--- src/rtl/stack_mem_xfer_pkg.sv ---
// Shared opcodes, error codes and FSM state encoding for the stack/memory transfer engine.
package stack_mem_xfer_pkg;

  localparam logic [2:0] OPC_PUSHI  = 3'd0;
  localparam logic [2:0] OPC_LOAD   = 3'd1;
  localparam logic [2:0] OPC_STORE  = 3'd2;
  localparam logic [2:0] OPC_LOADI  = 3'd3;
  localparam logic [2:0] OPC_STOREI = 3'd4;

  localparam logic [1:0] ERR_NONE    = 2'd0;
  localparam logic [1:0] ERR_ILLEGAL = 2'd1;
  localparam logic [1:0] ERR_UNDER   = 2'd2;
  localparam logic [1:0] ERR_OVER    = 2'd3;

  typedef enum logic [2:0] {
    StIdle,
    StPopA,
    StPopD,
    StRd,
    StRdWait,
    StPush,
    StWr,
    StDone
  } xfer_state_e;

endpackage

--- src/rtl/xfer_lat_cnt.sv ---
// Loadable down-counter that times the memory read latency; expired marks the data-valid cycle.
module xfer_lat_cnt #(
  parameter int unsigned MEM_RD_LAT = 1
) (
  input  logic clk,
  input  logic rstn,
  input  logic load,
  input  logic dec,
  output logic expired
);

  localparam int unsigned W = $clog2(MEM_RD_LAT + 1);

  logic [W-1:0] cnt_q, cnt_d;

  always_comb begin
    cnt_d = cnt_q;
    if (load) begin
      cnt_d = W'(MEM_RD_LAT);
    end else if (dec && (cnt_q != '0)) begin
      cnt_d = cnt_q - W'(1);
    end
  end

  always_ff @(posedge clk or negedge rstn) begin
    if (!rstn) begin
      cnt_q <= '0;
    end else begin
      cnt_q <= cnt_d;
    end
  end

  // Count of 1 is the last wait cycle: read data is valid now.
  assign expired = (cnt_q == W'(1));

endmodule

--- src/rtl/stack_mem_xfer.sv ---
// Stack/memory transfer engine: one push/load/store/indirect op per accepted command.
module stack_mem_xfer
  import stack_mem_xfer_pkg::*;
#(
  parameter int unsigned ADDR_LEN   = 8,
  parameter int unsigned DATA_LEN   = 8,
  parameter int unsigned STK_DEPTH  = 16,
  parameter int unsigned MEM_RD_LAT = 1,
  localparam int unsigned CNT_W     = $clog2(STK_DEPTH + 1)
) (
  input  logic                clk,
  input  logic                rstn,
  input  logic                en,
  input  logic                cmd_valid,
  input  logic [2:0]          cmd_opc,
  input  logic [DATA_LEN-1:0] addr_const,
  output logic                cmd_ready,
  output logic                done,
  output logic [1:0]          err,
  input  logic [CNT_W-1:0]    stk_count,
  input  logic [DATA_LEN-1:0] stk_data_out,
  output logic                stk_push,
  output logic                stk_pop,
  output logic [DATA_LEN-1:0] stk_data_in,
  output logic [ADDR_LEN-1:0] mem_addr,
  output logic                mem_r_en,
  output logic                mem_w_en,
  output logic [DATA_LEN-1:0] mem_data_in,
  input  logic [DATA_LEN-1:0] mem_data_out
);

  xfer_state_e         state_q, state_d;
  logic [2:0]          opc_q, opc_d;
  logic [DATA_LEN-1:0] addr_q, addr_d;
  logic [1:0]          err_q, err_d;
  logic [DATA_LEN-1:0] stk_din_q, stk_din_d;
  logic [ADDR_LEN-1:0] mem_addr_q, mem_addr_d;
  logic [DATA_LEN-1:0] mem_din_q, mem_din_d;
  logic [1:0]          acc_err;
  logic                lat_load, lat_dec, lat_expired;

  xfer_lat_cnt #(
    .MEM_RD_LAT (MEM_RD_LAT)
  ) u_lat_cnt (
    .clk     (clk),
    .rstn    (rstn),
    .load    (lat_load),
    .dec     (lat_dec),
    .expired (lat_expired)
  );

  always_comb begin
    acc_err = ERR_NONE;
    if (cmd_opc > OPC_STOREI) begin
      acc_err = ERR_ILLEGAL;
    end else if ((((cmd_opc == OPC_STORE) || (cmd_opc == OPC_LOADI)) && (stk_count == '0)) ||
                 ((cmd_opc == OPC_STOREI) && (stk_count < CNT_W'(2)))) begin
      acc_err = ERR_UNDER;
    end else if (((cmd_opc == OPC_PUSHI) || (cmd_opc == OPC_LOAD)) &&
                 (stk_count == CNT_W'(STK_DEPTH))) begin
      acc_err = ERR_OVER;
    end
  end

  assign cmd_ready = (state_q == StIdle) && en;

  // Data/address outputs are only reloaded on entry to their strobe state so they hold otherwise.
  always_comb begin
    state_d    = state_q;
    opc_d      = opc_q;
    addr_d     = addr_q;
    err_d      = err_q;
    stk_din_d  = stk_din_q;
    mem_addr_d = mem_addr_q;
    mem_din_d  = mem_din_q;
    lat_load   = 1'b0;
    lat_dec    = 1'b0;
    unique case (state_q)
      StIdle: begin
        if (cmd_valid && cmd_ready) begin
          opc_d  = cmd_opc;
          addr_d = addr_const;
          err_d  = acc_err;
          if (acc_err != ERR_NONE) begin
            state_d = StDone;
          end else begin
            case (cmd_opc)
              OPC_PUSHI: begin
                state_d   = StPush;
                stk_din_d = addr_const;
              end
              OPC_LOAD: begin
                state_d    = StRd;
                mem_addr_d = addr_const[ADDR_LEN-1:0];
              end
              OPC_STORE:  state_d = StPopD;
              default:    state_d = StPopA;
            endcase
          end
        end
      end
      StPopA: begin
        addr_d = stk_data_out;
        if (opc_q == OPC_LOADI) begin
          state_d    = StRd;
          mem_addr_d = stk_data_out[ADDR_LEN-1:0];
        end else begin
          state_d = StPopD;
        end
      end
      StPopD: begin
        state_d    = StWr;
        mem_addr_d = addr_q[ADDR_LEN-1:0];
        mem_din_d  = stk_data_out;
      end
      StRd: begin
        state_d  = StRdWait;
        lat_load = 1'b1;
      end
      StRdWait: begin
        lat_dec = 1'b1;
        if (lat_expired) begin
          state_d   = StPush;
          stk_din_d = mem_data_out;
        end
      end
      StPush, StWr, StDone: state_d = StIdle;
      default:              state_d = StIdle;
    endcase
  end

  always_ff @(posedge clk or negedge rstn) begin
    if (!rstn) begin
      state_q    <= StIdle;
      opc_q      <= '0;
      addr_q     <= '0;
      err_q      <= ERR_NONE;
      stk_din_q  <= '0;
      mem_addr_q <= '0;
      mem_din_q  <= '0;
    end else begin
      state_q    <= state_d;
      opc_q      <= opc_d;
      addr_q     <= addr_d;
      err_q      <= err_d;
      stk_din_q  <= stk_din_d;
      mem_addr_q <= mem_addr_d;
      mem_din_q  <= mem_din_d;
    end
  end

  assign stk_push    = (state_q == StPush);
  assign stk_pop     = (state_q == StPopA) || (state_q == StPopD);
  assign mem_r_en    = (state_q == StRd);
  assign mem_w_en    = (state_q == StWr);
  assign done        = (state_q == StPush) || (state_q == StWr) || (state_q == StDone);
  assign err         = (state_q == StDone) ? err_q : ERR_NONE;
  assign stk_data_in = stk_din_q;
  assign mem_addr    = mem_addr_q;
  assign mem_data_in = mem_din_q;

endmodule

--- config.mk ---
export PLATFORM = asap7
export DESIGN_NAME = stack_mem_xfer
export DESIGN_NICKNAME = d
export VERILOG_FILES = /design/src/rtl/stack_mem_xfer_pkg.sv /design/src/rtl/xfer_lat_cnt.sv /design/src/rtl/stack_mem_xfer.sv
export SDC_FILE = /design/constraint.sdc
export NUM_CORES = 1
export LEC_CHECK = 0
export BUFFER_PORTS_ARGS = -buffer_cell BUFx2_ASAP7_75t_R
export CAP_MARGIN = 20
export CORE_MARGIN = 1
export CORE_UTILIZATION = 60
export CORNER = TC
export DETAILED_ROUTE_END_ITERATION = 7
export PLACE_DENSITY = 0.83
export REMOVE_ABC_BUFFERS = 1
export SLEW_MARGIN = 30
export SYNTH_ARGS = -nofsm -noshare
export SYNTH_HDL_FRONTEND = slang
export SYNTH_SLANG_ARGS = --single-unit
--- constraint.sdc ---
# times in ps, capacitances in fF
create_clock -name clk -period 654 [get_ports clk]
set_input_delay 163.5 -clock clk [delete_from_list [all_inputs] [get_ports clk]]
set_output_delay 163.5 -clock clk [all_outputs]
set_load 5 [all_outputs]
--- asap7_excerpts/config.mk ---
# Excerpt of asap7/config.mk
# A value set with ?= is a default, which the design's own settings replace.
export DONT_USE_CELLS          = *x1p*_ASAP7* *xp*_ASAP7*
export DONT_USE_CELLS          += SDF* ICG*
export IO_PLACER_H             ?= M4
export IO_PLACER_V             ?= M5
export MIN_ROUTING_LAYER       ?= M2
export MIN_CLK_ROUTING_LAYER   ?= M4
export MAX_ROUTING_LAYER       ?= M7
--- asap7_excerpts/tech.lef ---
# Excerpt of asap7/lef/asap7_tech_1x_201209.lef
LAYER M1
  TYPE ROUTING ;
  DIRECTION VERTICAL ;
  PITCH 0.036 ;
  WIDTH 0.018 ;
END M1
LAYER M2
  TYPE ROUTING ;
  DIRECTION HORIZONTAL ;
  WIDTH 0.018 ;
  PITCH 0.045 0.036 ;
END M2
LAYER M3
  TYPE ROUTING ;
  DIRECTION VERTICAL ;
  PITCH 0.036 ;
  WIDTH 0.018 ;
END M3
LAYER M4
  TYPE ROUTING ;
  DIRECTION HORIZONTAL ;
  PITCH 0.048 ;
  WIDTH 0.024 ;
END M4
LAYER M5
  TYPE ROUTING ;
  DIRECTION VERTICAL ;
  PITCH 0.048 ;
  WIDTH 0.024 ;
END M5
LAYER M6
  TYPE ROUTING ;
  DIRECTION HORIZONTAL ;
  PITCH 0.064 ;
  WIDTH 0.032 ;
END M6
LAYER M7
  TYPE ROUTING ;
  DIRECTION VERTICAL ;
  PITCH 0.064 ;
  WIDTH 0.032 ;
  TYPE ROUTING ;
  DIRECTION VERTICAL ;
END M7
# Excerpt of asap7/lef/asap7sc7p5t_28_R_1x_220121a.lef
SITE asap7sc7p5t
  CLASS CORE ;
  SIZE 0.054 BY 0.270 ;
END asap7sc7p5t
--- asap7_excerpts/setRC.tcl ---
# Excerpt of asap7/setRC.tcl
# kohm/um and fF/um, for estimates until the routed wires are extracted.
set_layer_rc -layer M2 -resistance 4.62311E-02 -capacitance 1.84542E-01
set_layer_rc -layer M3 -resistance 3.63251E-02 -capacitance 1.53955E-01
set_layer_rc -layer M4 -resistance 2.03083E-02 -capacitance 1.89434E-01
set_layer_rc -layer M5 -resistance 1.93005E-02 -capacitance 1.71593E-01
set_layer_rc -layer M6 -resistance 1.18619E-02 -capacitance 1.76146E-01
set_layer_rc -layer M7 -resistance 1.25311E-02 -capacitance 1.47030E-01
set_wire_rc -signal -resistance 3.23151E-02 -capacitance 1.73323E-01
set_wire_rc -clock -resistance 5.13971E-02 -capacitance 1.44549E-01
--- asap7_excerpts/cells.lib ---
/* Excerpt of the cell library that the flow read, with its values unchanged. Cells: for some kinds
   of gate, the type with the most total area after synthesis. Some cells of the worst setup path
   after synthesis are included. Some of that path's arcs have their delay table, in full. All files
   have the units and conditions of the first. Other cells, attributes and tables are omitted. */
/* asap7/lib/NLDM/asap7sc7p5t_AO_RVT_TT_nldm_211120.lib.gz */
library (asap7sc7p5t_AO_RVT_TT_nldm_211120) {
  delay_model : table_lookup;
  capacitive_load_unit (1,ff);
  leakage_power_unit : "1pW";
  time_unit : "1ps";
  voltage_unit : "1V";
  nom_temperature : 25;
  nom_voltage : 0.7;
  operating_conditions (PVT_0P7V_25C) {
    process : 1;
    temperature : 25;
    voltage : 0.7;
  }
  cell (AO21x1_ASAP7_75t_R) {
    area : 0.08748;
    leakage_power () {
      value : 121.333;
    }
    pin (Y) {
      direction : output;
      function : "(A1 * A2) + (B)";
    }
    pin (A1) {
      direction : input;
      capacitance : 0.556025;
    }
    pin (A2) {
      direction : input;
      capacitance : 0.57002;
    }
    pin (B) {
      direction : input;
      capacitance : 0.570737;
    }
  }
}
/* asap7/lib/NLDM/asap7sc7p5t_INVBUF_RVT_TT_nldm_220122.lib.gz */
library (asap7sc7p5t_INVBUF_RVT_TT_nldm_211120) {
  lu_table_template (delay_template_7x7_x1) {
    variable_1 : input_net_transition;
    variable_2 : total_output_net_capacitance;
  }
  cell (BUFx2_ASAP7_75t_R) {
    area : 0.0729;
    pin (Y) {
      direction : output;
      function : "A";
      timing () {
        related_pin : "A";
        timing_sense : positive_unate;
        timing_type : combinational;
        cell_fall (delay_template_7x7_x1) {
          index_1 ("5, 10, 20, 40, 80, 160, 320");
          index_2 ("1.44, 2.88, 5.76, 11.52, 23.04, 46.08, 92.16");
          values ( \
            "18.469, 21.5177, 26.7805, 36.4587, 55.2937, 92.8053, 167.651", \
            "20.1543, 23.2247, 28.4881, 38.1668, 57.0363, 94.5265, 169.396", \
            "23.8343, 26.8191, 32.0155, 41.7962, 60.6564, 98.2173, 173.081", \
            "30.2713, 33.4216, 38.7057, 48.4234, 67.1997, 104.667, 179.54", \
            "39.1506, 42.5447, 48.1008, 57.9234, 76.8625, 114.324, 189.127", \
            "51.4428, 55.2048, 61.1634, 71.2342, 90.1515, 127.804, 202.553", \
            "67.8243, 72.1925, 78.8022, 89.4095, 108.375, 145.638, 220.33" \
          );
        }
      }
    }
    pin (A) {
      direction : input;
      capacitance : 0.534279;
    }
  }
  cell (INVx1_ASAP7_75t_R) {
    area : 0.04374;
    leakage_power () {
      value : 51.1588;
    }
    pin (Y) {
      direction : output;
      function : "!A";
    }
    pin (A) {
      direction : input;
      capacitance : 0.619928;
    }
  }
}
/* asap7/lib/NLDM/asap7sc7p5t_OA_RVT_TT_nldm_211120.lib.gz */
library (asap7sc7p5t_OA_RVT_TT_nldm_211120) {
  cell (OA21x2_ASAP7_75t_R) {
    area : 0.10206;
    leakage_power () {
      value : 177.822;
    }
    pin (Y) {
      direction : output;
      function : "(A1 * B) + (A2 * B)";
    }
    pin (A1) {
      direction : input;
      capacitance : 0.554684;
    }
    pin (A2) {
      direction : input;
      capacitance : 0.584891;
    }
    pin (B) {
      direction : input;
      capacitance : 0.572654;
    }
  }
}
/* asap7/lib/NLDM/asap7sc7p5t_SEQ_RVT_TT_nldm_220123.lib */
library (asap7sc7p5t_SEQ_RVT_TT_nldm_220123) {
  lu_table_template (delay_template_7x7) {
    variable_1 : input_net_transition;
    variable_2 : total_output_net_capacitance;
  }
  cell (DFFASRHQNx1_ASAP7_75t_R) {
    area : 0.37908;
    leakage_power () {
      value : 288.555;
    }
    pin (QN) {
      direction : output;
      function : "IQN";
      timing () {
        related_pin : "CLK";
        timing_sense : non_unate;
        timing_type : rising_edge;
        cell_fall (delay_template_7x7) {
          index_1 ("5, 10, 20, 40, 80, 160, 320");
          index_2 ("0.72, 1.44, 2.88, 5.76, 11.52, 23.04, 46.08");
          values ( \
            "52.3163, 58.133, 67.2161, 80.6453, 102.26, 141.037, 216.121", \
            "54.0278, 59.8579, 68.9454, 82.3745, 103.994, 142.767, 217.848", \
            "57.3852, 63.2169, 72.3062, 85.7377, 107.359, 146.133, 221.215", \
            "63.0432, 68.8819, 77.9739, 91.4094, 113.046, 151.79, 226.828", \
            "71.2421, 77.1001, 86.1947, 99.6339, 121.274, 160.028, 235.072", \
            "82.509, 88.3227, 97.4044, 110.844, 132.466, 171.227, 246.26", \
            "97.6352, 103.419, 112.47, 125.896, 147.549, 186.348, 261.403" \
          );
        }
      }
    }
    pin (CLK) {
      direction : input;
      capacitance : 0.462899;
    }
    pin (D) {
      direction : input;
      capacitance : 0.561679;
    }
    pin (RESETN) {
      direction : input;
      capacitance : 0.73979;
    }
    pin (SETN) {
      direction : input;
      capacitance : 1.07945;
    }
    ff (IQN,IQNN) {
      clear : "!SETN";
      clocked_on : "CLK";
      next_state : "!D";
      preset : "!RESETN";
    }
  }
}
/* asap7/lib/NLDM/asap7sc7p5t_SIMPLE_RVT_TT_nldm_211120.lib.gz */
library (asap7sc7p5t_SIMPLE_RVT_TT_nldm_211120) {
  lu_table_template (delay_template_7x7_x1) {
    variable_1 : input_net_transition;
    variable_2 : total_output_net_capacitance;
  }
  cell (NOR2x1_ASAP7_75t_R) {
    area : 0.08748;
    leakage_power () {
      value : 82.0628;
    }
    pin (Y) {
      direction : output;
      function : "(!A * !B)";
    }
    pin (A) {
      direction : input;
      capacitance : 1.00136;
    }
    pin (B) {
      direction : input;
      capacitance : 1.01718;
    }
  }
  cell (OR3x1_ASAP7_75t_R) {
    area : 0.08748;
    pin (Y) {
      direction : output;
      function : "(A) + (B) + (C)";
      timing () {
        related_pin : "C";
        timing_sense : positive_unate;
        timing_type : combinational;
        cell_fall (delay_template_7x7_x1) {
          index_1 ("5, 10, 20, 40, 80, 160, 320");
          index_2 ("0.72, 1.44, 2.88, 5.76, 11.52, 23.04, 46.08");
          values ( \
            "27.9606, 31.5357, 37.4773, 47.77, 66.8839, 104.335, 178.991", \
            "29.074, 32.6708, 38.621, 48.8835, 68.0187, 105.477, 180.134", \
            "31.1625, 34.7543, 40.6799, 50.9759, 70.111, 107.56, 182.219", \
            "34.8504, 38.4776, 44.4442, 54.7112, 73.8859, 111.315, 185.969", \
            "40.131, 43.9123, 50.0861, 60.5315, 79.814, 117.305, 191.944", \
            "47.9471, 51.9898, 58.5046, 69.3361, 88.8213, 126.511, 201.259", \
            "60.1479, 64.6324, 71.6151, 82.9485, 102.859, 140.383, 215.225" \
          );
        }
      }
    }
    pin (A) {
      direction : input;
      capacitance : 0.591509;
    }
    pin (B) {
      direction : input;
      capacitance : 0.553062;
    }
    pin (C) {
      direction : input;
      capacitance : 0.553348;
    }
  }
}
# Cells and area after synthesis, for the excerpt's cell types
[synth_cell_usage]
columns = ["cell_type", "n", "area_um2"]
rows = [
  ["DFFASRHQNx1", 41, 15.542],
  ["AO21x1", 31, 2.712],
  ["INVx1", 43, 1.881],
  ["NOR2x1", 21, 1.837],
  ["OA21x2", 18, 1.837],
  ["OR3x1", 15, 1.312],
  ["BUFx2", 9, 0.656],
  ["types not in the excerpt (23)", 130, 14.522],
  ["all cells", 308, 40.299],
]

# Slew, load and delay along the worst setup path after synthesis
# OpenSTA, ideal clock, no wires.
[synth_launch]
path_kind = "reg-to-output"
launch_clock_arrival_ps = 0.0
[synth_arcs]
columns = ["cell_type", "arc", "edge_in_out", "input_slew_ps", "fanout", "load_fF", "cell_delay_ps", "out_arrival_ps"]
rows = [
  ["DFFASRHQNx1", "CLK to QN", "rise to fall", 0.0, 2, 1.58, 57.3, 57.3],
  ["BUFx3", "A to Y", "fall to fall", 28.7, 10, 7.46, 32.7, 90.0],
  ["BUFx3", "A to Y", "fall to fall", 21.5, 10, 6.09, 28.8, 118.8],
  ["BUFx2", "A to Y", "fall to fall", 18.3, 10, 5.35, 30.7, 149.5],
  ["OR3x1", "C to Y", "fall to fall", 22.4, 2, 2.03, 37.6, 187.2],
  ["NOR2x1", "B to Y", "fall to rise", 20.7, 1, 5.00, 30.2, 217.3],
]
[synth_capture]
arrival_ps = 217.3
required_ps = 490.5
setup_slack_ps = 273.2

==> qor.txt <==
XOR/XNOR share of the synthesized area: 0.00796
Area Growth Syn to Fin: 19.1%
Vias per std cell: 6.83
Worst Tran Pin Value: 206 ps
DRC: 0
Drt pass-1 iters: 4
GRT Util Overall: 0.0984
Setup violations, final: 0
NetSw: 0.0000354 W
Clock share of power: 0.389
Clock slew at reported path FFs: 39 ps
Crit start category: flop
Dpl cell area: 47.1 um^2
Pins Over Slew Limit: 0
Core area: 66.0 um^2
Starting Density: 0.610
Mean Syn Cell Area: 0.131 um^2
GRT overflow: 0
Post-CTS Setup Inserts: 0
CTS resizes: 0
Compound-Gate Fraction of Synth Area: 0.319
Total power: 0.000120 W
Sw Ratio: 0.296
Clk sinks: 41
Max_slew headroom: 0.358
Synthesis-stage register bit count: 41
Worst min path class: reg2reg
Post-synth top flop: DFFASRHQNx1
DP HPWL: 618 um
Leading area contributor after synthesis: DFFASRHQNx1
Die Ht: 10.2 um
Most common cell after layout, fill and taps aside: BUFx2
Drt initial violations: 102
CTS tree: built
CTS buffer count: 5
Hold buffer count at cts: 0
TNS Setup: 0 ps
Synth Cell Area: 40.3 um^2
Adder-Cell Fraction of Synth Area: 0
Share of cells above drive strength 1: 0.296
CTS max path bufs: 2
Crit end category: output pin
Max-Cap Viols: 0
Share of power burned in registers: 0.467
Internal power: 0.0000841 W
Via Count: 3177
Max Clk Rate: 1920 MHz
Top post-synthesis cells by area: DFFASRHQNx1, AO21x1, AOI21x1
CTS H-tree depth: 2
Peak supply drop: 926 uV
Post-synth top area share: 0.386
Main combinational cell family by area after synthesis: compound AO/OA/AOI/OAI gates
Leak: 40.1 nW
Ys async rst share: 1.00
Post-Synthesis Cells: 308
Most frequent cells in the layout: BUFx2, INVx1, DFFASRHQNx1, TIEHIx1, AO21x1
Antenna cells: 0
Clock skew: 5.60 ps
Root Buffer: BUFx2
First-pass GRT wire length: 1300 um
Die X: 10.2 um
Tcrit/Tclk final: 0.795
Crit path kind: reg2out
Antenna-violating nets left: 0
CP Max Fanout: 29
Post-synth cell types: 30
Nets: 440
Sequential fraction of the synthesis area: 0.386
Port bufs: 67
Wirelength, routed: 801 um
Final hold violations: 0
Placer Congestion: 0.565
Cells on Worst Hold Path: 1
CP max-delay cell: DFFASRHQNx1
Fin util: 0.726
Design area: 48.0 um^2
Vias in the first global route: 2922
Clock latency on the worst-skew pair: 55 ps
Critical Path AT: 356 ps
Reg2Reg Depth: 4
Status: completed
Comb power frac: 0.144
Simple-gate share of the synthesized area: 0.198
Num ports: 68
Pwr Density: 2490 mW/mm^2
YS warnings: 1
Final Critical Period: 520 ps
Critical path cell sequence: INVx1 -> AND2x2 -> BUFx2
Unrepaired setup endpoints after global routing: no
Wirelength per Cell: 1.72 um
Worst path required time: 491 ps
Die area: 104 um^2
Pin count of the biggest net entering global routing: 42
Row cnt: 30
Slowest Stage Delay on Critical Path: 152 ps
sequential cells by signal, indices dropped and copies added, names as in the netlist:
name,flops
addr_q,8
err_q,2
mem_addr,8
mem_data_in,8
opc_q,3
state_q,3
stk_data_in,8
u_lat_cnt.expired,1
power groups by stage:
stage | sequential (W) | clock [W] | combinational (W)
3_5_place_dp | 0.0000580 | 0 | 0.0000171
6_report | 0.0000558 | 0.0000465 | 0.0000172
2_1_floorplan | 0.0000580 | 0 | 0.00000873
5_1_grt | 0.0000558 | 0.0000486 | 0.0000181
3_3_place_gp | 0.0000580 | 0 | 0.0000170
4_1_cts | 0.0000558 | 0.0000469 | 0.0000171
per-stage QoR:
step | hold WS [ps] | setup WS, ps | instances
2_1_floorplan | 56.1 | 225 | 329
3_3_place_gp | 57.6 | 210 | 457
3_5_place_dp | 58.4 | 204 | 457
4_1_cts | 56.0 | 136 | 465
5_1_grt | 57.6 | 121 | 465
6_report | 55.8 | 134 | 465
critical path, delay by kind of cell (launching register included):
kind,cells,cell delay (ps)
and+or+nand+nor,1,42
DFF,1,152
buffers and inverters,2,103
cell type report:
| class | count | area (um^2) |
|---|---|---|
| Multi-Input combinational cell | 203 | 21.1 |
| Timing Repair Buffer | 68 | 4.97 |
| Clock buffer | 7 | 0.773 |
| Clock inverter | 1 | 0.0875 |
| Sequential cell | 41 | 15.5 |
| Tap cell | 60 | 1.75 |
| Fill cell | 360 | 18.1 |
| Inverter | 44 | 1.94 |
| Tie cell | 41 | 1.79 |
metal layers:
| layer | wire [um] | track usage | vias to the layer above |
|---|---|---|---|
| M7 | 0 | 0 | - |
| M5 | 48 | 0.0424 | 0 |
| M2 | 264 | 0.222 | 1699 |
| M4 | 101 | 0.0347 | 45 |
| M1 | - | - | 1204 |
| M6 | 0 | 0 | 0 |
| M3 | 386 | 0.187 | 229 |
worst paths after layout:
kind / start / endpoint / slack, ps
min reg2reg: stk_data_in[4] / stk_data_in[4] / 56
min: stk_data_in[4] / stk_data_in[4] / 56
min in group asynchronous: rstn / stk_data_in[3] / 136
max: state_q[2] / done / 134
max reg2reg: state_q[2] / addr_q[7] / 249
max in group asynchronous: rstn / opc_q[1] / 479
Yosys cell counts (2+ instances only):
cell,number
AND2x2,13
INVx1,43
XOR2x2,2
NOR2x1,21
OA21x2,18
AND4x1,2
OAI22x1,8
AO21x1,31
OR3x1,15
BUFx6f,2
OAI21x1,12
BUFx2,9
AND3x1,20
OA211x2,4
NAND2x1,11
AO32x1,3
AOI21x1,19
BUFx3,8
AO22x1,16
DFFASRHQNx1,41
cells by family (layout without fill, tap and decap cells):
family / count (synthesis) / count (layout)
AO/OA/AOI/OAI: 114 / 114
AND/OR/NAND/NOR: 87 / 87
flip-flops: 41 / 41
XOR/XNOR: 2 / 2
other: 1 / 41
buffers and inverters: 63 / 120
Power figures use the tool's default switching activity.
